The PDK used here is IHP SG13G2 with a modified .lib file: the timing, capacitance and power values were changed, while the .lef, .gds and wire RC files are unchanged. All results below are for the modified .lib, and differ from what the original PDK gives.

<file path="src/rtl/dut_vector_engine_pkg.sv">
// Shared types and vector-byte field positions for the vector test engine.
package dve_pkg;

   typedef enum logic [2:0] {
      IDLE,
      FETCH,
      WAIT_RD,
      SETTLE,
      CHECK,
      FINISH
   } state_t;

   localparam int unsigned VEC_W     = 8;
   localparam int unsigned DRIVE_LSB = 0;

   // The expected-output field sits directly above the drive field.
   function automatic int unsigned expect_lsb(input int unsigned n_in);
      return DRIVE_LSB + n_in;
   endfunction

endpackage

</file>
<file path="src/rtl/dut_vector_engine_if.sv">
// Vector memory read bus: engine is master, memory is slave (one-cycle read latency).
interface dut_vector_engine_if #(
   parameter int unsigned ADDR_W = 16
) ();
   logic [ADDR_W-1:0] mem_addr;
   logic              mem_rd_en;
   logic [7:0]        mem_data;

   modport master (output mem_addr, output mem_rd_en, input mem_data);
   modport slave  (input mem_addr, input mem_rd_en, output mem_data);
endinterface

</file>
<file path="src/rtl/dut_vector_engine_sync.sv">
// Two-flop synchronizer for the asynchronous DUT output pins.
module sync_2ff #(
   parameter int unsigned WIDTH = 1
) (
   input  logic             clk,
   input  logic             rst,
   input  logic [WIDTH-1:0] d,
   output logic [WIDTH-1:0] q
);
   logic [WIDTH-1:0] meta;

   always_ff @(posedge clk) begin
      if (rst) begin
         meta <= '0;
         q    <= '0;
      end else begin
         meta <= d;
         q    <= meta;
      end
   end
endmodule

</file>
<file path="src/rtl/dut_vector_engine.sv">
// Vector-driven DUT tester: fetches, applies, settles and checks each vector in a range.
// Optional first-failure capture enabled by macro DVE_FAIL_CAPTURE_EN.
module dut_vector_engine
   import dve_pkg::*;
#(
   parameter int unsigned N_IN          = 4,
   parameter int unsigned N_OUT         = 1,
   parameter int unsigned ADDR_W        = 16,
   parameter int unsigned SETTLE_CYCLES = 100
) (
   input  logic                 clk,
   input  logic                 rst,
   input  logic                 start,
   input  logic                 abort,
   input  logic [ADDR_W-1:0]    start_addr,
   input  logic [ADDR_W-1:0]    end_addr,
   dut_vector_engine_if.master  mem,
   output logic [N_IN-1:0]      dut_in,
   input  logic [N_OUT-1:0]     dut_out,
   output logic                 busy,
   output logic                 done,
   output logic                 pass,
   output logic [15:0]          mismatch_count,
   output logic [ADDR_W-1:0]    fail_addr,
   output logic [N_OUT-1:0]     fail_actual
);
   localparam int unsigned EXP_LSB = expect_lsb(N_IN);

   state_t            state, state_nxt;
   logic [ADDR_W-1:0] cur_addr, last_addr;
   logic [N_OUT-1:0]  exp_q, out_sync;
   logic [15:0]       settle_cnt;
   logic              settle_done, mismatch, at_end, aborting;

   sync_2ff #(.WIDTH(N_OUT)) u_sync (
      .clk (clk),
      .rst (rst),
      .d   (dut_out),
      .q   (out_sync)
   );

   assign mem.mem_addr = cur_addr;
   assign settle_done  = (settle_cnt == '0);
   assign mismatch     = (out_sync != exp_q);
   assign at_end       = (cur_addr == last_addr);
   assign aborting     = abort && (state != IDLE);

   always_ff @(posedge clk) begin
      if (rst) state <= IDLE;
      else     state <= state_nxt;
   end

   always_comb begin
      state_nxt     = state;
      mem.mem_rd_en = 1'b0;
      if (aborting) begin
         state_nxt = IDLE;
      end else begin
         case (state)
            IDLE:    if (start) state_nxt = (end_addr < start_addr) ? FINISH : FETCH;
            FETCH: begin
               mem.mem_rd_en = 1'b1;
               state_nxt     = WAIT_RD;
            end
            WAIT_RD: state_nxt = SETTLE;
            SETTLE:  if (settle_done) state_nxt = CHECK;
            CHECK:   state_nxt = at_end ? FINISH : FETCH;
            FINISH:  state_nxt = IDLE;
            default: state_nxt = IDLE;
         endcase
      end
   end

   always_ff @(posedge clk) begin
      if (rst) begin
         cur_addr       <= '0;
         last_addr      <= '0;
         exp_q          <= '0;
         settle_cnt     <= '0;
         dut_in         <= '0;
         busy           <= 1'b0;
         done           <= 1'b0;
         pass           <= 1'b0;
         mismatch_count <= '0;
      end else begin
         done <= 1'b0;
         if (aborting) begin
            busy   <= 1'b0;
            dut_in <= '0;
         end else begin
            case (state)
               IDLE: if (start) begin
                  cur_addr       <= start_addr;
                  last_addr      <= end_addr;
                  mismatch_count <= '0;
                  pass           <= 1'b0;
                  busy           <= 1'b1;
               end
               WAIT_RD: begin
                  dut_in     <= mem.mem_data[DRIVE_LSB +: N_IN];
                  exp_q      <= mem.mem_data[EXP_LSB +: N_OUT];
                  settle_cnt <= 16'(SETTLE_CYCLES - 1);
               end
               SETTLE: if (!settle_done) settle_cnt <= settle_cnt - 1'b1;
               CHECK: begin
                  if (mismatch && (mismatch_count != '1))
                     mismatch_count <= mismatch_count + 1'b1;
                  // Compare before increment so an all-ones end address never wraps.
                  if (!at_end) cur_addr <= cur_addr + 1'b1;
               end
               FINISH: begin
                  done <= 1'b1;
                  pass <= (mismatch_count == '0);
                  busy <= 1'b0;
               end
               default: ;
            endcase
         end
      end
   end

`ifdef DVE_FAIL_CAPTURE_EN
   always_ff @(posedge clk) begin
      if (rst) begin
         fail_addr   <= '0;
         fail_actual <= '0;
      end else if (!aborting) begin
         if (state == IDLE && start) begin
            fail_addr   <= '0;
            fail_actual <= '0;
         end else if (state == CHECK && mismatch && mismatch_count == '0) begin
            fail_addr   <= cur_addr;
            fail_actual <= out_sync;
         end
      end
   end
`else
   assign fail_addr   = '0;
   assign fail_actual = '0;
`endif

endmodule
</file>
<file path="src/flat_wrapper.sv">
// flat-port wrapper written by rule: the top's interface ports become plain ports
module dut_vector_engine_flat import dve_pkg::*;
#(
   parameter int unsigned N_IN          = 4,
   parameter int unsigned N_OUT         = 1,
   parameter int unsigned ADDR_W        = 16,
   parameter int unsigned SETTLE_CYCLES = 100
)
  (clk, rst, start, abort, start_addr, end_addr, dut_in, dut_out, busy, done, pass, mismatch_count, fail_addr, fail_actual, mem_mem_addr, mem_mem_rd_en, mem_mem_data);
  dut_vector_engine_if #(.ADDR_W(ADDR_W)) mem_i ();
  input  logic clk;
  input  logic rst;
  input  logic start;
  input  logic abort;
  input  logic [ADDR_W-1:0] start_addr;
  input  logic [ADDR_W-1:0] end_addr;
  output logic [N_IN-1:0] dut_in;
  input  logic [N_OUT-1:0] dut_out;
  output logic busy;
  output logic done;
  output logic pass;
  output logic [15:0] mismatch_count;
  output logic [ADDR_W-1:0] fail_addr;
  output logic [N_OUT-1:0] fail_actual;
  output wire logic [$bits(mem_i.mem_addr)-1:0] mem_mem_addr;
  output wire logic [$bits(mem_i.mem_rd_en)-1:0] mem_mem_rd_en;
  input wire logic [$bits(mem_i.mem_data)-1:0] mem_mem_data;
  assign mem_mem_addr = mem_i.mem_addr;
  assign mem_mem_rd_en = mem_i.mem_rd_en;
  assign mem_i.mem_data = mem_mem_data;
  dut_vector_engine #(.N_IN(N_IN), .N_OUT(N_OUT), .ADDR_W(ADDR_W), .SETTLE_CYCLES(SETTLE_CYCLES)) u_core (.clk(clk), .rst(rst), .start(start), .abort(abort), .start_addr(start_addr), .end_addr(end_addr), .mem(mem_i), .dut_in(dut_in), .dut_out(dut_out), .busy(busy), .done(done), .pass(pass), .mismatch_count(mismatch_count), .fail_addr(fail_addr), .fail_actual(fail_actual));
endmodule
</file>
<file path="config.mk">
export PLATFORM = ihp-sg13g2
export DESIGN_NAME = dut_vector_engine_flat
export DESIGN_NICKNAME = d
export VERILOG_FILES = /design/src/rtl/dut_vector_engine_pkg.sv /design/src/rtl/dut_vector_engine_if.sv /design/src/rtl/dut_vector_engine_sync.sv /design/src/rtl/dut_vector_engine.sv /design/src/flat_wrapper.sv
export SDC_FILE = /design/constraint.sdc
export NUM_CORES = 1
export LEC_CHECK = 0
export BUFFER_PORTS_ARGS = -buffer_cell sg13g2_buf_1
export CELL_PAD_IN_SITES_DETAIL_PLACEMENT = 0
export CELL_PAD_IN_SITES_GLOBAL_PLACEMENT = 1
export CORE_ASPECT_RATIO = 1.5
export CORE_MARGIN = 24
export CORE_UTILIZATION = 47
export DETAILED_ROUTE_END_ITERATION = 8
export HOLD_SLACK_MARGIN = 0.05
export LIB_FILES = /design/modified/sg13g2_stdcell_typ_1p20V_25C.lib
export MAX_ROUTING_LAYER = Metal4
export PLACE_DENSITY = 0.85
export SETUP_SLACK_MARGIN = 0.3
export SYNTH_ARGS = -nofsm -noshare
export SYNTH_HDL_FRONTEND = slang
export SYNTH_SLANG_ARGS = --single-unit
</file>
<file path="constraint.sdc">
create_clock -name clk -period 1.6 [get_ports clk]
set_input_delay 0.32 -clock clk [delete_from_list [all_inputs] [get_ports clk]]
set_output_delay 0.32 -clock clk [all_outputs]
set_load 0.02 [all_outputs]
</file>
<file path="ihp-sg13g2_excerpts/config.mk">
# Excerpt of ihp-sg13g2/config.mk
# A value set with ?= is a default, which the design's own settings replace.
export DONT_USE_CELLS += \
sg13g2_lgcp_1 \
sg13g2_sighold \
sg13g2_slgcp_1 \
sg13g2_dfrbp_2
export CORE_MARGIN ?= 17.5
export PLACE_DENSITY ?= 0.65
export MIN_ROUTING_LAYER    ?= Metal2
export MAX_ROUTING_LAYER    ?= Metal5
</file>
<file path="ihp-sg13g2_excerpts/tech.lef">
# Excerpt of ihp-sg13g2/lef/sg13g2_tech.lef
LAYER Metal1
  TYPE ROUTING ;
  DIRECTION HORIZONTAL ;
  PITCH 0.42 ;
  WIDTH 0.16 ;
END Metal1
LAYER Metal2
  TYPE ROUTING ;
  DIRECTION VERTICAL ;
  PITCH 0.48 ;
  WIDTH 0.20 ;
END Metal2
LAYER Metal3
  TYPE ROUTING ;
  DIRECTION HORIZONTAL ;
  PITCH 0.42 ;
  WIDTH 0.20 ;
END Metal3
LAYER Metal4
  TYPE ROUTING ;
  DIRECTION VERTICAL ;
  PITCH 0.48 ;
  WIDTH 0.20 ;
END Metal4
LAYER Metal5
  TYPE ROUTING ;
  DIRECTION HORIZONTAL ;
  PITCH 0.42 ;
  WIDTH 0.20 ;
END Metal5
# Excerpt of ihp-sg13g2/lef/sg13g2_stdcell.lef
SITE CoreSite
  CLASS CORE ;
  SIZE 0.48 BY 3.78 ;
END CoreSite
</file>
<file path="ihp-sg13g2_excerpts/setRC.tcl">
# Excerpt of ihp-sg13g2/setRC.tcl
# Resistance in kohm and capacitance in pF, per um of wire. Final timing uses extracted values instead.
set_layer_rc -layer Metal2 -resistance 2.53519E-03 -capacitance 1.69121E-04
set_layer_rc -layer Metal3 -resistance 1.54329E-03 -capacitance 1.82832E-04
set_layer_rc -layer Metal4 -resistance 6.31424E-04 -capacitance 1.66454E-04
set_layer_rc -layer Metal5 -resistance 6.84051E-04 -capacitance 8.57431E-05
set_wire_rc -signal -resistance 2.07259E-03 -capacitance 1.73072E-04
set_wire_rc -clock -resistance 2.48603E-03 -capacitance 1.44812E-04
</file>
<file path="ihp-sg13g2_excerpts/modified/cells.lib">
/* Modified .lib (not the original IHP SG13G2 values) */
/* Excerpt of the modified library that the flow read. Cells: for some kinds of gate, the type with
   the most instances after synthesis (run 1). It also covers part of the worst setup path after
   layout (run 1). Some of that path's arcs have their delay table, with only the index points near
   the path's slews and loads. Of an arc's conditions, only those that set its delay on the path are
   kept. The other tables are samples, cut to their first index points. Everything else is left out.
   */
/* /design/modified/sg13g2_stdcell_typ_1p20V_25C.lib (modified) */
library (sg13g2_stdcell_typ_1p20V_25C) {
  delay_model : table_lookup;
  capacitive_load_unit (1,pf);
  leakage_power_unit : "1pW";
  time_unit : "1ns";
  voltage_unit : "1V";
  nom_voltage : 1.2;
  power_lut_template (POWER_7x7ds1) {
    variable_1 : input_transition_time;
    variable_2 : total_output_net_capacitance;
  }
  lu_table_template (TIMING_DELAY_7x7ds1) {
    variable_1 : input_net_transition;
    variable_2 : total_output_net_capacitance;
  }
  power_lut_template (passive_POWER_7x1ds1) {
    variable_1 : input_transition_time;
  }
  cell (sg13g2_a21o_1) {
    area : 12.7008;
    pin (X) {
      direction : "output";
      function : "((A1*A2)+B1)";
      max_capacitance : 0.3;
      timing () {
        related_pin : "B1";
        timing_sense : positive_unate;
        timing_type : combinational;
        when : "(A1 * !A2)";
        cell_fall (TIMING_DELAY_7x7ds1) {
          index_1 ("0.0966, 0.174");
          index_2 ("0.001, 0.0234, 0.039");
          values ( \
            "0.118874, 0.181909, 0.217087", \
            "0.141773, 0.206282, 0.241647" \
          );
        }
      }
    }
    pin (A1) {
      direction : "input";
      capacitance : 0.0025817;
    }
    pin (A2) {
      direction : "input";
      capacitance : 0.00266697;
    }
    pin (B1) {
      direction : "input";
      capacitance : 0.00250005;
    }
  }
  cell (sg13g2_a21oi_1) {
    area : 9.072;
    cell_leakage_power : 69.831;
    pin (Y) {
      direction : "output";
      function : "!((A1*A2)+B1)";
      max_capacitance : 0.3;
      internal_power () {
        related_pin : "B1";
        rise_power (POWER_7x7ds1) {
          index_1 ("0.0186, 0.0966");
          index_2 ("0.001, 0.0234");
          values ( \
            "0.00315284, 0.00378189", \
            "0.00306927, 0.00343201" \
          );
        }
      }
    }
    pin (A1) {
      direction : "input";
      capacitance : 0.00286322;
    }
    pin (A2) {
      direction : "input";
      capacitance : 0.00289702;
    }
    pin (B1) {
      direction : "input";
      capacitance : 0.00273438;
    }
  }
  cell (sg13g2_a221oi_1) {
    area : 14.5152;
    pin (Y) {
      direction : "output";
      function : "!((A1*A2)+(B1*B2)+C1)";
      max_capacitance : 0.3;
      timing () {
        related_pin : "A2";
        timing_sense : negative_unate;
        timing_type : combinational;
        when : "(A1 * B1 * !B2 * !C1)";
        cell_rise (TIMING_DELAY_7x7ds1) {
          index_1 ("0.0186, 0.0966");
          index_2 ("0.001, 0.0234");
          values ( \
            "0.115062, 0.308731", \
            "0.144421, 0.339309" \
          );
        }
      }
    }
    pin (A1) {
      direction : "input";
      capacitance : 0.00281822;
    }
    pin (A2) {
      direction : "input";
      capacitance : 0.00285235;
    }
    pin (B1) {
      direction : "input";
      capacitance : 0.0027783;
    }
    pin (B2) {
      direction : "input";
      capacitance : 0.00286956;
    }
    pin (C1) {
      direction : "input";
      capacitance : 0.0027131;
    }
  }
  cell (sg13g2_and2_1) {
    area : 9.072;
    cell_leakage_power : 129.353;
    pin (X) {
      direction : "output";
      function : "(A*B)";
      max_capacitance : 0.3;
      timing () {
        related_pin : "A";
        timing_sense : positive_unate;
        timing_type : combinational;
        cell_rise (TIMING_DELAY_7x7ds1) {
          index_1 ("0.0186, 0.0966");
          index_2 ("0.001, 0.0234, 0.039");
          values ( \
            "0.0563529, 0.11482, 0.151967", \
            "0.0837141, 0.143008, 0.180091" \
          );
        }
      }
    }
    pin (A) {
      direction : "input";
      capacitance : 0.00239001;
    }
    pin (B) {
      direction : "input";
      capacitance : 0.00238395;
    }
  }
  cell (sg13g2_buf_1) {
    area : 7.2576;
    cell_leakage_power : 87.1504;
    pin (X) {
      direction : "output";
      function : "A";
      max_capacitance : 0.3;
      timing () {
        related_pin : "A";
        timing_sense : positive_unate;
        timing_type : combinational;
        cell_fall (TIMING_DELAY_7x7ds1) {
          index_1 ("0.0186, 0.0966");
          index_2 ("0.0234, 0.039");
          values ( \
            "0.0744448, 0.0985141", \
            "0.0980738, 0.122189" \
          );
        }
      }
    }
    pin (A) {
      direction : "input";
      capacitance : 0.00219549;
    }
  }
  cell (sg13g2_dfrbpq_1) {
    area : 48.9888;
    cell_leakage_power : 484.99;
    pin (Q) {
      direction : "output";
      function : "IQ";
      max_capacitance : 0.3;
      timing () {
        related_pin : "CLK";
        timing_sense : non_unate;
        timing_type : rising_edge;
        cell_fall (TIMING_DELAY_7x7ds1) {
          index_1 ("0.0186, 0.0966");
          index_2 ("0.001, 0.0234");
          values ( \
            "0.180513, 0.244668", \
            "0.224516, 0.288818" \
          );
        }
      }
    }
    pin (CLK) {
      direction : "input";
      capacitance : 0.00337901;
      internal_power () {
        rise_power (passive_POWER_7x1ds1) {
          index_1 ("0.0186, 0.0966, 0.174");
          values ( \
            "0.00905838, 0.00874161, 0.00876326" \
          );
        }
      }
    }
    pin (D) {
      direction : "input";
      capacitance : 0.00173194;
    }
    pin (RESET_B) {
      direction : "input";
      capacitance : 0.00620573;
    }
    ff (IQ,IQN) {
      clear : "RESET_B'";
      clocked_on : "CLK";
      next_state : "D";
    }
  }
  cell (sg13g2_inv_1) {
    area : 5.4432;
    cell_leakage_power : 76.8639;
    pin (Y) {
      direction : "output";
      function : "!(A)";
      max_capacitance : 0.3;
      timing () {
        related_pin : "A";
        timing_sense : negative_unate;
        timing_type : combinational;
        cell_rise (TIMING_DELAY_7x7ds1) {
          index_1 ("0.0186, 0.0966, 0.174");
          index_2 ("0.001, 0.0234");
          values ( \
            "0.0154235, 0.0636727", \
            "0.0298751, 0.0955342", \
            "0.0370945, 0.120773" \
          );
        }
      }
    }
    pin (A) {
      direction : "input";
      capacitance : 0.00278143;
    }
  }
  cell (sg13g2_mux2_1) {
    area : 18.144;
    cell_leakage_power : 224.168;
    pin (X) {
      direction : "output";
      function : "(!S*A0)+(S*A1)";
      max_capacitance : 0.3;
      timing () {
        related_pin : "A0";
        timing_sense : positive_unate;
        timing_type : combinational;
        cell_rise (TIMING_DELAY_7x7ds1) {
          index_1 ("0.0186, 0.0966, 0.174");
          index_2 ("0.001, 0.0234");
          values ( \
            "0.0668757, 0.126655", \
            "0.0969375, 0.156998", \
            "0.117394, 0.178211" \
          );
        }
      }
    }
    pin (A0) {
      direction : "input";
      capacitance : 0.00272494;
    }
    pin (A1) {
      direction : "input";
      capacitance : 0.00282692;
    }
    pin (S) {
      direction : "input";
      capacitance : 0.0049493;
    }
  }
  cell (sg13g2_nand2_1) {
    area : 7.2576;
    cell_leakage_power : 59.3093;
    pin (Y) {
      direction : "output";
      function : "!(A*B)";
      max_capacitance : 0.3;
      timing () {
        related_pin : "A";
        timing_sense : negative_unate;
        timing_type : combinational;
        cell_fall (TIMING_DELAY_7x7ds1) {
          index_1 ("0.0966, 0.174");
          index_2 ("0.0234, 0.039, 0.0648");
          values ( \
            "0.110951, 0.154219, 0.224841", \
            "0.134803, 0.181027, 0.252864" \
          );
        }
      }
      internal_power () {
        related_pin : "B";
        rise_power (POWER_7x7ds1) {
          index_1 ("0.0186, 0.0966");
          index_2 ("0.001, 0.0234");
          values ( \
            "0.00285804, 0.00307421", \
            "0.00263453, 0.00287476" \
          );
        }
      }
    }
    pin (A) {
      direction : "input";
      capacitance : 0.00303023;
    }
    pin (B) {
      direction : "input";
      capacitance : 0.00312703;
    }
  }
  cell (sg13g2_nand2b_1) {
    area : 9.072;
    pin (Y) {
      direction : "output";
      function : "!(!A_N*B)";
      max_capacitance : 0.3;
      timing () {
        related_pin : "A_N";
        timing_sense : positive_unate;
        timing_type : combinational;
        cell_fall (TIMING_DELAY_7x7ds1) {
          index_1 ("0.0186, 0.0966");
          index_2 ("0.001, 0.0234");
          values ( \
            "0.0419757, 0.10632", \
            "0.0635549, 0.128296" \
          );
        }
      }
    }
    pin (A_N) {
      direction : "input";
      capacitance : 0.00235429;
    }
    pin (B) {
      direction : "input";
      capacitance : 0.00317664;
    }
  }
  cell (sg13g2_nor2_1) {
    area : 7.2576;
    cell_leakage_power : 69.6557;
    pin (Y) {
      direction : "output";
      function : "!(A+B)";
      max_capacitance : 0.3;
      timing () {
        related_pin : "B";
        timing_sense : negative_unate;
        timing_type : combinational;
        cell_rise (TIMING_DELAY_7x7ds1) {
          index_1 ("0.0966, 0.174, 0.3294");
          index_2 ("0.001, 0.0234");
          values ( \
            "0.0460715, 0.160519", \
            "0.0558326, 0.186795", \
            "0.0691539, 0.232944" \
          );
        }
      }
    }
    pin (A) {
      direction : "input";
      capacitance : 0.00316231;
    }
    pin (B) {
      direction : "input";
      capacitance : 0.00303582;
    }
  }
  cell (sg13g2_o21ai_1) {
    area : 9.072;
    cell_leakage_power : 73.4512;
    pin (Y) {
      direction : "output";
      function : "!((A1+A2)*B1)";
      max_capacitance : 0.3;
      timing () {
        related_pin : "A1";
        timing_sense : negative_unate;
        timing_type : combinational;
        cell_rise (TIMING_DELAY_7x7ds1) {
          index_1 ("0.0186, 0.0966");
          index_2 ("0.001, 0.0234, 0.039");
          values ( \
            "0.0427786, 0.143121, 0.21183", \
            "0.0610229, 0.16386, 0.23275" \
          );
        }
      }
    }
    pin (A1) {
      direction : "input";
      capacitance : 0.00404586;
    }
    pin (A2) {
      direction : "input";
      capacitance : 0.00400872;
    }
    pin (B1) {
      direction : "input";
      capacitance : 0.00385156;
    }
  }
  cell (sg13g2_or3_1) {
    area : 12.7008;
    cell_leakage_power : 87.7846;
    pin (X) {
      direction : "output";
      function : "(A+B+C)";
      max_capacitance : 0.3;
      timing () {
        related_pin : "A";
        timing_sense : positive_unate;
        timing_type : combinational;
        cell_rise (TIMING_DELAY_7x7ds1) {
          index_1 ("0.0186, 0.0966");
          index_2 ("0.001, 0.0234, 0.039");
          values ( \
            "0.0387338, 0.0793182, 0.105544", \
            "0.0632652, 0.104086, 0.130288" \
          );
        }
      }
    }
    pin (A) {
      direction : "input";
      capacitance : 0.00262017;
    }
    pin (B) {
      direction : "input";
      capacitance : 0.00255291;
    }
    pin (C) {
      direction : "input";
      capacitance : 0.00242711;
    }
  }
  cell (sg13g2_tiehi) {
    area : 7.2576;
    cell_leakage_power : 64.4534;
    pin (L_HI) {
      direction : "output";
      function : "1";
    }
  }
  cell (sg13g2_xnor2_1) {
    area : 14.5152;
    cell_leakage_power : 202.558;
    pin (Y) {
      direction : "output";
      function : "!(A^B)";
      max_capacitance : 0.3;
      timing () {
        related_pin : "A";
        timing_sense : non_unate;
        timing_type : combinational;
        cell_rise (TIMING_DELAY_7x7ds1) {
          index_1 ("0.0186, 0.0966, 0.174");
          index_2 ("0.001, 0.0234");
          values ( \
            "0.0353575, 0.12117", \
            "0.0532596, 0.142079", \
            "0.0643807, 0.160139" \
          );
        }
      }
    }
    pin (A) {
      direction : "input";
      capacitance : 0.00652128;
    }
    pin (B) {
      direction : "input";
      capacitance : 0.00590244;
    }
  }
}
</file>
(results with the modified .lib)
# ---- The excerpt's cells in the synthesized netlist (run 1)
# lib_cell count area_um2
set synth_cells_by_type {}
lappend synth_cells_by_type {dfrbpq_1 77 3772.1}
lappend synth_cells_by_type {nand2_1 67 486.3}
lappend synth_cells_by_type {a21oi_1 61 553.4}
lappend synth_cells_by_type {o21ai_1 49 444.5}
lappend synth_cells_by_type {buf_1 45 326.6}
lappend synth_cells_by_type {nor2_1 40 290.3}
lappend synth_cells_by_type {nand2b_1 34 308.4}
lappend synth_cells_by_type {inv_1 31 168.7}
lappend synth_cells_by_type {a21o_1 28 355.6}
lappend synth_cells_by_type {xnor2_1 18 261.3}
lappend synth_cells_by_type {or3_1 9 114.3}
lappend synth_cells_by_type {and2_1 9 81.6}
lappend synth_cells_by_type {a221oi_1 8 116.1}
lappend synth_cells_by_type {mux2_1 6 108.9}
lappend synth_cells_by_type {tiehi 1 7.3}
lappend synth_cells_by_type {{types not in the excerpt (20)} 142 1507.6}
lappend synth_cells_by_type {total 625 8903.1}

# ---- Worst setup path after layout (run 1), arc by arc
# With extracted wires. A load is pins plus wire; the timer also models wire resistance, so a delay can differ from the table's value at that load.
dict set report layout_launch {
  path_kind {register -> register}
  launch_clk_at_ns 0.1825
}
# lib_cell pins edge_in_out input_wire_delay_ns input_transition_ns load_cap_pF cell_delay_ns t_out_ns
set layout_arcs {}
lappend layout_arcs {dfrbpq_1 CLK->Q rise->fall 0.0000 0.0173 0.0156 0.2215 0.4040}
lappend layout_arcs {buf_1 A->X fall->fall 0.0002 0.0654 0.0260 0.0924 0.4967}
lappend layout_arcs {nand2b_1 A_N->Y fall->fall 0.0003 0.0598 0.0215 0.1124 0.6094}
lappend layout_arcs {nor2_1 B->Y fall->rise 0.0003 0.0969 0.0197 0.1414 0.7511}
lappend layout_arcs {nand2_1 A->Y rise->fall 0.0002 0.1433 0.0366 0.1632 0.9145}
lappend layout_arcs {a21o_1 B1->X fall->fall 0.0003 0.1492 0.0032 0.1407 1.0554}
lappend layout_arcs {a221oi_1 A2->Y fall->rise 0.0000 0.0293 0.0048 0.1521 1.2076}
dict set report layout_path_end {
  arrival_time_ns 1.2076
  t_required_ns 1.6116
  slack_ns 0.4040
}

(results with the modified .lib)
==> results of run 1 <==
[cells by family (layout without fill, tap and decap cells)]
| logic type | count (synthesis) | in the layout | share of synthesized area |
|---|---|---|---|
| AO/OA/AOI/OAI | 156 | 156 | 0.180 |
| XOR/XNOR | 20 | 20 | 0.0326 |
| buffers and inverters | 91 | 183 | 0.0750 |
| flip-flops | 77 | 77 | 0.424 |
| multiplexers | 6 | 6 | 0.0122 |
| other | 2 | 94 | 0.00163 |
| AND/OR/NAND/NOR | 273 | 273 | 0.275 |
[power by group]
group / switching (µW) / internal (µW) / total (µW)
Sequential: 140 / 2400 / 2540
Combinational: 873 / 592 / 1470
Clock: 680 / 2140 / 2820
Total: 1690 / 5130 / 6830
[worst register-to-register path: stages, from the launching register on]
cell,delay [ns]
dfrbpq_1,0.22
buf_1,0.09
nand2b_1,0.11
nor2_1,0.14
nand2_1,0.16
a21o_1,0.14
a221oi_1,0.15
[path summary, 6_finish.rpt]
kind | startpoint | to | depth (start not counted)
hold reg to reg | u_core.u_sync.meta | u_core.u_sync.q | 1
setup reg to reg | u_core.state[2] | u_core.settle_cnt[6] | 6
hold / removal | dut_out | u_core.u_sync.meta | 2
setup / recovery | u_core.state[2] | u_core.settle_cnt[6] | 6
[per-stage QoR]
| stage | hold slack [ns] | utilization | setup slack [ns] | instances | instance area, µm² |
|---|---|---|---|---|---|
| 2_1_floorplan | 0.266 | - | 0.472 | 717 | 9570 |
| 3_3_place_gp | 0.270 | 0.546 | 0.295 | 780 | 9960 |
| 3_5_place_dp | 0.274 | 0.546 | 0.293 | 780 | 9960 |
| 4_1_cts | 0.223 | 0.589 | 0.311 | 800 | 10800 |
| 5_1_grt | 0.196 | 0.597 | 0.298 | 809 | 10900 |
| 6_report | 0.243 | 0.597 | 0.404 | 809 | 10900 |
[registers in the layout, summed over array words and instances, names as in the netlist]
signal	count
u_core.pass	1
u_core.mem.mem_addr	16
u_core.state	3
u_core.last_addr	16
u_core.done	1
u_core.settle_cnt	16
u_core.mismatch_count	16
u_core.exp_q	1
u_core.u_sync.q	1
u_core.dut_in	4
u_core.busy	1
u_core.u_sync.meta	1
[cell type report]
cell class              count  area, µm²
inverters                  31        169
multi-input cells         455       4490
fillers                  1016       7360
clock buffers              20        793
repair buffers            132        982
tie cells                  94        682
flip-flops and latches     77       3780
[what timing repair did]
item / CTS / global route
gates resized for setup: 0 / 14
setup buffers: 0 / 9
endpoints found under the setup margin: 0 / 37
hold buffers: 0 / 0
[layer usage]
metal	vias up	wire, µm	track usage
Metal5	-	0	-
Metal4	0	556	0.000894
Metal3	103	8370	0.116
Metal2	2138	11100	0.207
Metal1	2458	-	-
[placed cells by master, fill, tap and decap left out, types with 5 or more instances in the layout]
cell type / Yosys / layout
buf_1: 45 / 125
tiehi: 1 / 77
dfrbpq_1: 77 / 73
nand2_1: 67 / 67
a21oi_1: 61 / 61
o21ai_1: 49 / 49
nor2_1: 40 / 40
nand2b_1: 34 / 34
inv_1: 31 / 31
a21o_1: 28 / 28
nand3_1: 21 / 21
nor2b_1: 22 / 21
nor4_1: 19 / 18
xnor2_1: 18 / 18
tielo: 1 / 17
buf_16: 0 / 16
nand4_1: 15 / 15
nor3_1: 17 / 14
or3_1: 9 / 9
a221oi_1: 8 / 8
and2_1: 9 / 8
nor3_2: 3 / 6
a21oi_2: 6 / 6
mux2_1: 6 / 6
or2_1: 5 / 5
buf_4: 4 / 5
buf_2: 10 / 5
==> impl_metrics.py, run 1 <==
metrics = {
    "logic_synthesis": {
        "yosys_register_bits": 77,
        "syn_inst": 625,
        "syn_area_um2": 8900,
        "yosys-top-cells-count": "77 x dfrbpq_1, 67 x nand2_1, 61 x a21oi_1",
        "syn_area_per_cell_um2": 14.2,
        "synth.largest_area_cell": "dfrbpq_1",
        "synth_most_common_cell": "dfrbpq_1",
        "synth_ff_type": "dfrbpq_1",
        "synth_top_area_frac": 0.424,
        "yosys_warnings": 1,
        "synth-seq-area-share": 0.424,
        "yosysUniqueCellTypes": 35,
        "synth.area.top_cells": "dfrbpq_1 42%, a21oi_1 6.2%, nand2_1 5.5%, o21ai_1 5.0%, a21o_1 4.0%",
    },
    "cts": {
        "cts_tree": "done",
        "clkLatencyLatePin_ns": 0.20,
        "clockRootBuffer": "buf_8",
        "clk_pin_slew_ns": 0.02,
        "clockBufferDepth": 2,
        "tritoncts_num_sinks": 77,
        "numCtsBuffers": 17,
        "htreeDepth": 4,
    },
    "global_route": {
        "grt_max_degree": 17,
        "track_usage": 0.109,
        "grt_pass1_wl_mm": 31.3,
        "grt_pass1_vias": 4654,
        "grt-ovfl-total": 0,
        "antenna_found_initial": 0,
    },
    "sta": {
        "rsz0062_at_grt": "yes",
        "drv_slew": 0,
        "finalSetupViolCount": 0,
        "drv_fanout": 1,
        "fin_skew_ns": 0.0152,
        "hold_viol": 0,
        "slew_headroom": 0.912,
        "fmax_mhz": 836,
        "tns_ns": 0,
        "fin_crit_sh": 0.747,
        "finalCriticalPeriod_ns": 1.20,
        "tightest_slew_ns": 0.220,
    },
    "detailed_routing": {
        "drt_pass1_iterations": 4,
        "routedWlPerCell_um": 24.8,
        "remaining_drc_errors": 0,
        "viasPerCell": 5.81,
        "wl_mm": 20.1,
        "drtIter0Drc": 313,
        "ant_nets": 0,
        "vias": 4699,
    },
    "die": {
        "dieArea_um2": 34700,
        "core_area_um2": 18300,
        "start_util": 0.488,
        "taps": 0,
        "io_pins": 102,
        "die_x_um": 160,
        "die_height_um": 217,
        "num_rows": 43,
    },
    "worst_setup_path": {
        "max_stage_delay_ns": 0.22,
        "startpoint_type": "register",
        "path_max_fanout": 8,
        "crit_path_cell_trace": "buf_1 > nand2b_1 > nor2_1 > nand2_1 > a21o_1 > a221oi_1",
        "crit_type": "reg -> reg",
        "reg2reg_setup_slack_ns": 0.40,
        "path_buf_inv": 1,
        "critical_path_arrival_ns": 1.21,
        "crit_path_end_kind": "register",
        "worst_path_dominant_cell_family": "simple AND/OR/NAND/NOR gates",
        "crit_slowest_cell": "dfrbpq_1",
        "worst_ep_required_time_ns": 1.61,
    },
    "outcome": {
        "violations": "fanout limit",
        "status": "complete, but fails checks",
    },
    "power": {
        "totalPowerFinal_uw": 6830,
        "vdd_drop_max_mv": 11.6,
        "p_leak_uw": 0.525,
        "power_density_nw_per_um2": 627,
    },
    "hold_path": {
        "holdCritPathClass": "in -> reg",
    },
    "cells_and_area": {
        "diodes": 0,
        "syn_to_final_growth_pct": 22.3,
        "final_nets": 853,
        "drive_gt1_frac": 0.0618,
    },
    "placed_design": {
        "hpwl_mm": 15.9,
        "io_buffers": 81,
        "gp_congestion": 0.665,
    },
    "job": {
        "cap_violations": 0,
    },
}
No activity file was read; power rests on OpenSTA's default activity.
==> run 2, diff against run 1 <==
CORE_UTILIZATION = 44   (was 47)
PLACE_DENSITY = 0.8   (was 0.85)
clock period = 1.25 ns   (was 1.6 ns; I/O delays follow)
(results with the modified .lib)
==> run 2 against run 1 <==
  * The run still ends with fanout limit unresolved
  * Design area increased by 17%
  * Core utilization rose by 5.2 points
  * Worst setup slack worse by 0.20 ns
  * Clock power up 35%
  * Combinational power is 100% higher
  * Sequential share of layout area fell by 4.6 points
  * Register-to-register slack worse by 0.20 ns
  * Fmax increased by 14%
  * Worst hold slack lost 0.060 ns
  * Clock skew fell by 0.011 ns
  * Critical path depth grew 3
  * Non-clock buffer count rose by 127
  * Largest power group unchanged
==> impl_metrics.py, run 2 (synthesis gave the netlist of run 1 again) <==
metrics = {
    "outcome": {
        "status": "complete, but fails checks",
        "violations": "fanout limit",
    },
    "detailed_routing": {
        "ant_nets": 0,
        "vias": 5385,
        "drt_pass1_iterations": 5,
        "wl_mm": 23.4,
        "viasPerCell": 5.68,
        "remaining_drc_errors": 0,
        "routedWlPerCell_um": 24.7,
        "drtIter0Drc": 340,
    },
    "sta": {
        "tns_ns": 0,
        "fin_crit_sh": 0.838,
        "drv_slew": 0,
        "fin_skew_ns": 0.00394,
        "slew_headroom": 0.929,
        "rsz0062_at_grt": "yes",
        "hold_viol": 0,
        "fin_ws_ns": 0.203,
        "drv_fanout": 1,
        "fmax_mhz": 955,
        "finalCriticalPeriod_ns": 1.05,
        "finalSetupViolCount": 0,
        "tightest_slew_ns": 0.178,
    },
    "worst_setup_path": {
        "crit_path_cell_trace": "buf_8 > xnor2_1 > nand3_1 > nor3_2 > a21oi_2 > buf_8 > buf_16 > mux2_1 > a21oi_1",
        "max_stage_delay_ns": 0.22,
        "crit_path_frequent_cell": "buf_8",
        "path_max_fanout": 6,
        "critical_path_arrival_ns": 1.09,
        "startpoint_type": "register",
        "crit_type": "reg -> reg",
        "worst_ep_required_time_ns": 1.29,
        "crit_slowest_cell": "dfrbpq_2",
        "crit_path_end_kind": "register",
    },
    "die": {
        "taps": 0,
        "start_util": 0.452,
        "core_area_um2": 19700,
        "num_rows": 45,
        "io_pins": 102,
        "die_x_um": 164,
        "die_height_um": 222,
        "dieArea_um2": 36500,
    },
    "global_route": {
        "grt_max_degree": 17,
        "antenna_found_initial": 0,
        "track_usage": 0.117,
        "grt_pass1_wl_mm": 35.0,
        "grt-ovfl-total": 0,
        "grt_pass1_vias": 5282,
    },
    "job": {
        "cap_violations": 0,
    },
    "cells_and_area": {
        "diodes": 0,
        "utilization": 0.649,
        "final_cell_mix": "204 x buf_1, 77 x tiehi, 57 x nand2_1",
        "n_fill_cell": 1040,
        "drive_gt1_frac": 0.230,
        "syn_to_final_growth_pct": 43.4,
        "mostFrequentLayoutCell": "buf_1",
        "final_nets": 980,
        "final_area_um2": 12800,
    },
    "placed_design": {
        "gp_congestion": 0.633,
        "io_buffers": 81,
        "placed_cell_area_um2": 10400,
        "hpwl_mm": 17.1,
        "place_worst_setup_slack_ns": 0.0914,
    },
    "cts": {
        "clkLatencyLatePin_ns": 0.19,
        "htreeDepth": 4,
        "clockBufferDepth": 2,
        "tritoncts_num_sinks": 77,
        "clk_pin_slew_ns": 0.02,
        "numCtsBuffers": 17,
        "cts_tree": "done",
        "clockRootBuffer": "buf_8",
    },
    "power": {
        "vdd_drop_max_mv": 16.5,
        "power_density_nw_per_um2": 788,
        "p_leak_uw": 0.513,
    },
    "hold_path": {
        "holdCritPathClass": "in -> reg",
    },
}
-- run 2: cell count changes in the layout (fill, tap and decap cells not counted), sizes merged --
cell / before / now
buf: 152 / 291
-- run 2: what timing repair did --
| item | in CTS | in global routing |
|---|---|---|
| hold buffers | 0 | 0 |
| endpoints found under the setup margin | 68 | 68 |
| gates resized for setup | 75 | 81 |
| pin swaps | 30 | 51 |
| setup buffers | 63 | 42 |
-- run 2: power breakdown --
part           switching [µW]  total, µW  internal (µW)
combinational            1470       3010           1540
sequential                142       3240           3090
clock                     928       3820           2890
total                    2540      10100           7520
-- run 2: per-layer routing --
| metal | track usage | vias up | wire length [µm] |
|---|---|---|---|
| Metal4 | 0.00261 | 0 | 1220 |
| Metal3 | 0.122 | 223 | 9370 |
| Metal5 | - | - | 0 |
| Metal2 | 0.225 | 2430 | 12800 |
| Metal1 | - | 2732 | - |
-- run 2: final cells by class --
class	count	area, µm²	area share
Multi-Input combinational cell	455	4880	0.382
Sequential cell	77	3840	0.301
Clock buffer	32	880	0.0689
Timing Repair Buffer	259	2300	0.180
Tie cell	94	682	0.0534
Inverter	31	180	0.0141
-- run 2: worst paths after layout --
kind | start | end | slack (ns) | cells past startpoint
worst max-delay path | u_core.mem.mem_addr[6] | u_core.mem.mem_addr[0] | 0.20 | 9
worst min-delay path | dut_out | u_core.u_sync.meta | 0.18 | 2
worst max register to register | u_core.mem.mem_addr[6] | u_core.mem.mem_addr[0] | 0.20 | 9
worst min register to register | u_core.u_sync.meta | u_core.u_sync.q | 0.28 | 1
-- run 2: stage by stage --
stage | instances | hold slack (ns) | total power [µW]
3_5_place_dp | 811 | 0.273 | 5250
4_1_cts | 906 | 0.166 | 9600
5_1_grt | 948 | 0.167 | 10400
3_3_place_gp | 811 | 0.271 | 5210
2_1_floorplan | 717 | 0.266 | 4770
6_report | 948 | 0.183 | 10100
-- run 2: critical path: cells and delay by family, from the launching register on --
family	cells	cell delay, ns
and+or+nand+nor	2	0.18
buffers and inverters	3	0.17
muxes	1	0.11
AOI/OAI and AO/OA	2	0.16
xor gates and xnor gates	1	0.06
DFF	1	0.22
==> run 3, diff against run 2 <==
clock period = 1 ns   (was 1.25 ns; I/O delays follow)
(results with the modified .lib)
==> run 3 against run 2 <==
  * The run ends with fanout limit, setup timing unresolved
  * Total power grew 40%
  * Worst hold slack worse by 0.044 ns
  * First-iteration DRC count increased by 26%
  * Non-clock buffer count rose by 89
  * Flip-flop and latch count unchanged
  * Critical path type unchanged
  * Highest routed layer unchanged
==> impl_metrics.py, run 3 (synthesis gave the netlist of run 1 again) <==
metrics = {
    "outcome": {
        "status": "complete, but fails checks",
        "violations": "fanout limit, setup timing",
    },
    "global_route": {
        "grt_pass1_wl_mm": 36.5,
        "antenna_found_initial": 0,
        "grt-ovfl-total": 0,
        "track_usage": 0.123,
        "grt_pass1_vias": 5489,
        "grt_max_degree": 17,
    },
    "detailed_routing": {
        "remaining_drc_errors": 0,
        "drtIter0Drc": 428,
        "wl_metal3_mm": 9.03,
        "wl_mm": 25.7,
        "routedWlPerCell_um": 24.8,
        "viasPerCell": 5.57,
        "vias": 5768,
        "ant_nets": 0,
        "drt_pass1_iterations": 4,
        "metal4RoutedLength_mm": 1.48,
        "top_layer_used": "Metal4",
        "metal2Wirelength_mm": 15.2,
    },
    "power": {
        "p_int_uw": 10600,
        "seqPwrFrac": 0.288,
        "power.share.switching": 0.247,
        "power_density_nw_per_um2": 915,
        "netSwitchingPower_uw": 3480,
        "vdd_drop_max_mv": 23.0,
        "p_clk_frac": 0.336,
        "p_comb_frac": 0.377,
        "p_leak_uw": 0.407,
    },
    "die": {
        "start_util": 0.452,
        "num_rows": 45,
        "core_area_um2": 19700,
        "die_x_um": 164,
        "die_height_um": 222,
        "io_pins": 102,
        "taps": 0,
        "dieArea_um2": 36500,
    },
    "cts": {
        "cts_tree": "done",
        "clk_pin_slew_ns": 0.02,
        "clkLatencyLatePin_ns": 0.20,
        "ctsHoldBuffers": 0,
        "htreeDepth": 4,
        "clockRootBuffer": "buf_8",
        "numCtsBuffers": 17,
        "tritoncts_num_sinks": 77,
        "clockBufferDepth": 2,
    },
    "cells_and_area": {
        "mostFrequentLayoutCell": "buf_1",
        "diodes": 0,
        "syn_to_final_growth_pct": 72.8,
        "final_nets": 1069,
        "drive_gt1_frac": 0.364,
        "final_area_um2": 15400,
        "instances_no_fill": 1035,
        "final_cell_mix": "196 x buf_1, 77 x tiehi, 73 x buf_8",
    },
    "worst_setup_path": {
        "crit_type": "reg -> reg",
        "crit_path_end_kind": "register",
        "r2r_cells": 9,
        "critical_path_arrival_ns": 1.13,
        "startpoint_type": "register",
        "path_max_fanout": 8,
        "worst_ep_required_time_ns": 1.06,
    },
    "hold_path": {
        "hold_depth": 2,
        "holdCritPathClass": "in -> reg",
    },
    "sta": {
        "finalSetupViolCount": 25,
        "tns_ns": -0.847,
        "rsz0062_at_grt": "yes",
        "slew_headroom": 0.924,
        "fin_skew_ns": 0.0102,
        "fin_crit_sh": 1.07,
        "hold_viol": 0,
        "tightest_slew_ns": 0.191,
        "hold_ws_ns": 0.139,
        "fin_ws_ns": -0.0737,
        "finalCriticalPeriod_ns": 1.07,
        "fmax_mhz": 931,
        "drv_fanout": 1,
        "drv_slew": 0,
    },
    "placed_design": {
        "hpwl_mm": 17.8,
        "gp_congestion": 0.643,
        "dp_cells": 906,
        "io_buffers": 81,
        "placed_cell_area_um2": 11500,
    },
    "job": {
        "cap_violations": 0,
    },
}
run 3: changes by cell type in the layout (fill, tap and decap cells not counted), sizes merged:
cell  change
buf      +87
run 3: power groups by stage:
stage / clock [µW] / combinational (µW) / sequential (µW)
floorplan: 0 / 2180 / 4130
global placement: 0 / 3120 / 4030
detailed placement: 0 / 3170 / 4040
CTS: 4760 / 4470 / 4040
global route: 4900 / 5590 / 4070
finish: 4730 / 5300 / 4050
run 3: path summary, 6_finish.rpt:
path                                        startpoint  slack, ns                      end
worst min register to register      u_core.u_sync.meta       0.29          u_core.u_sync.q
worst max register to register  u_core.mem.mem_addr[4]      -0.07  u_core.mem.mem_addr[11]
worst min-delay path                           dut_out       0.14       u_core.u_sync.meta
worst max-delay path            u_core.mem.mem_addr[4]      -0.07  u_core.mem.mem_addr[11]
run 3: cell type report:
class	count	area, µm²
tie cells	94	682
inverters	31	216
fillers	777	4290
flip-flops and latches	77	3840
repair buffers	348	4590
clock buffers	30	865
multi-input cells	455	5190
run 3: worst max-delay path, stage by stage, from the launching register on:
cell,delay (ns)
dfrbpq_2,0.23
buf_2,0.06
nand4_1,0.12
nor3_2,0.11
buf_1,0.07
nand3_1,0.05
buf_4,0.07
nor4_2,0.07
a21o_1,0.09
a21o_1,0.09
run 3: stage by stage:
stage | worst slack [ns] | total power, µW | utilization
floorplan | -0.0544 | 6310 | -
finish | -0.0737 | 14100 | 0.782
global placement | -0.0566 | 7140 | 0.584
detailed placement | -0.0786 | 7210 | 0.584
global route | -0.0949 | 14600 | 0.782
CTS | -0.0108 | 13300 | 0.715
run 3: timing repair:
action / CTS / global route
endpoints found under the setup margin: 114 / 114
setup buffers: 54 / 45
gates resized for setup: 240 / 116
pin swaps: 69 / 57
run 3: layer usage:
layer | vias up | track usage
Metal5 | - | -
Metal4 | 0 | 0.00335
Metal3 | 235 | 0.116
Metal2 | 2620 | 0.250
Metal1 | 2913 | -
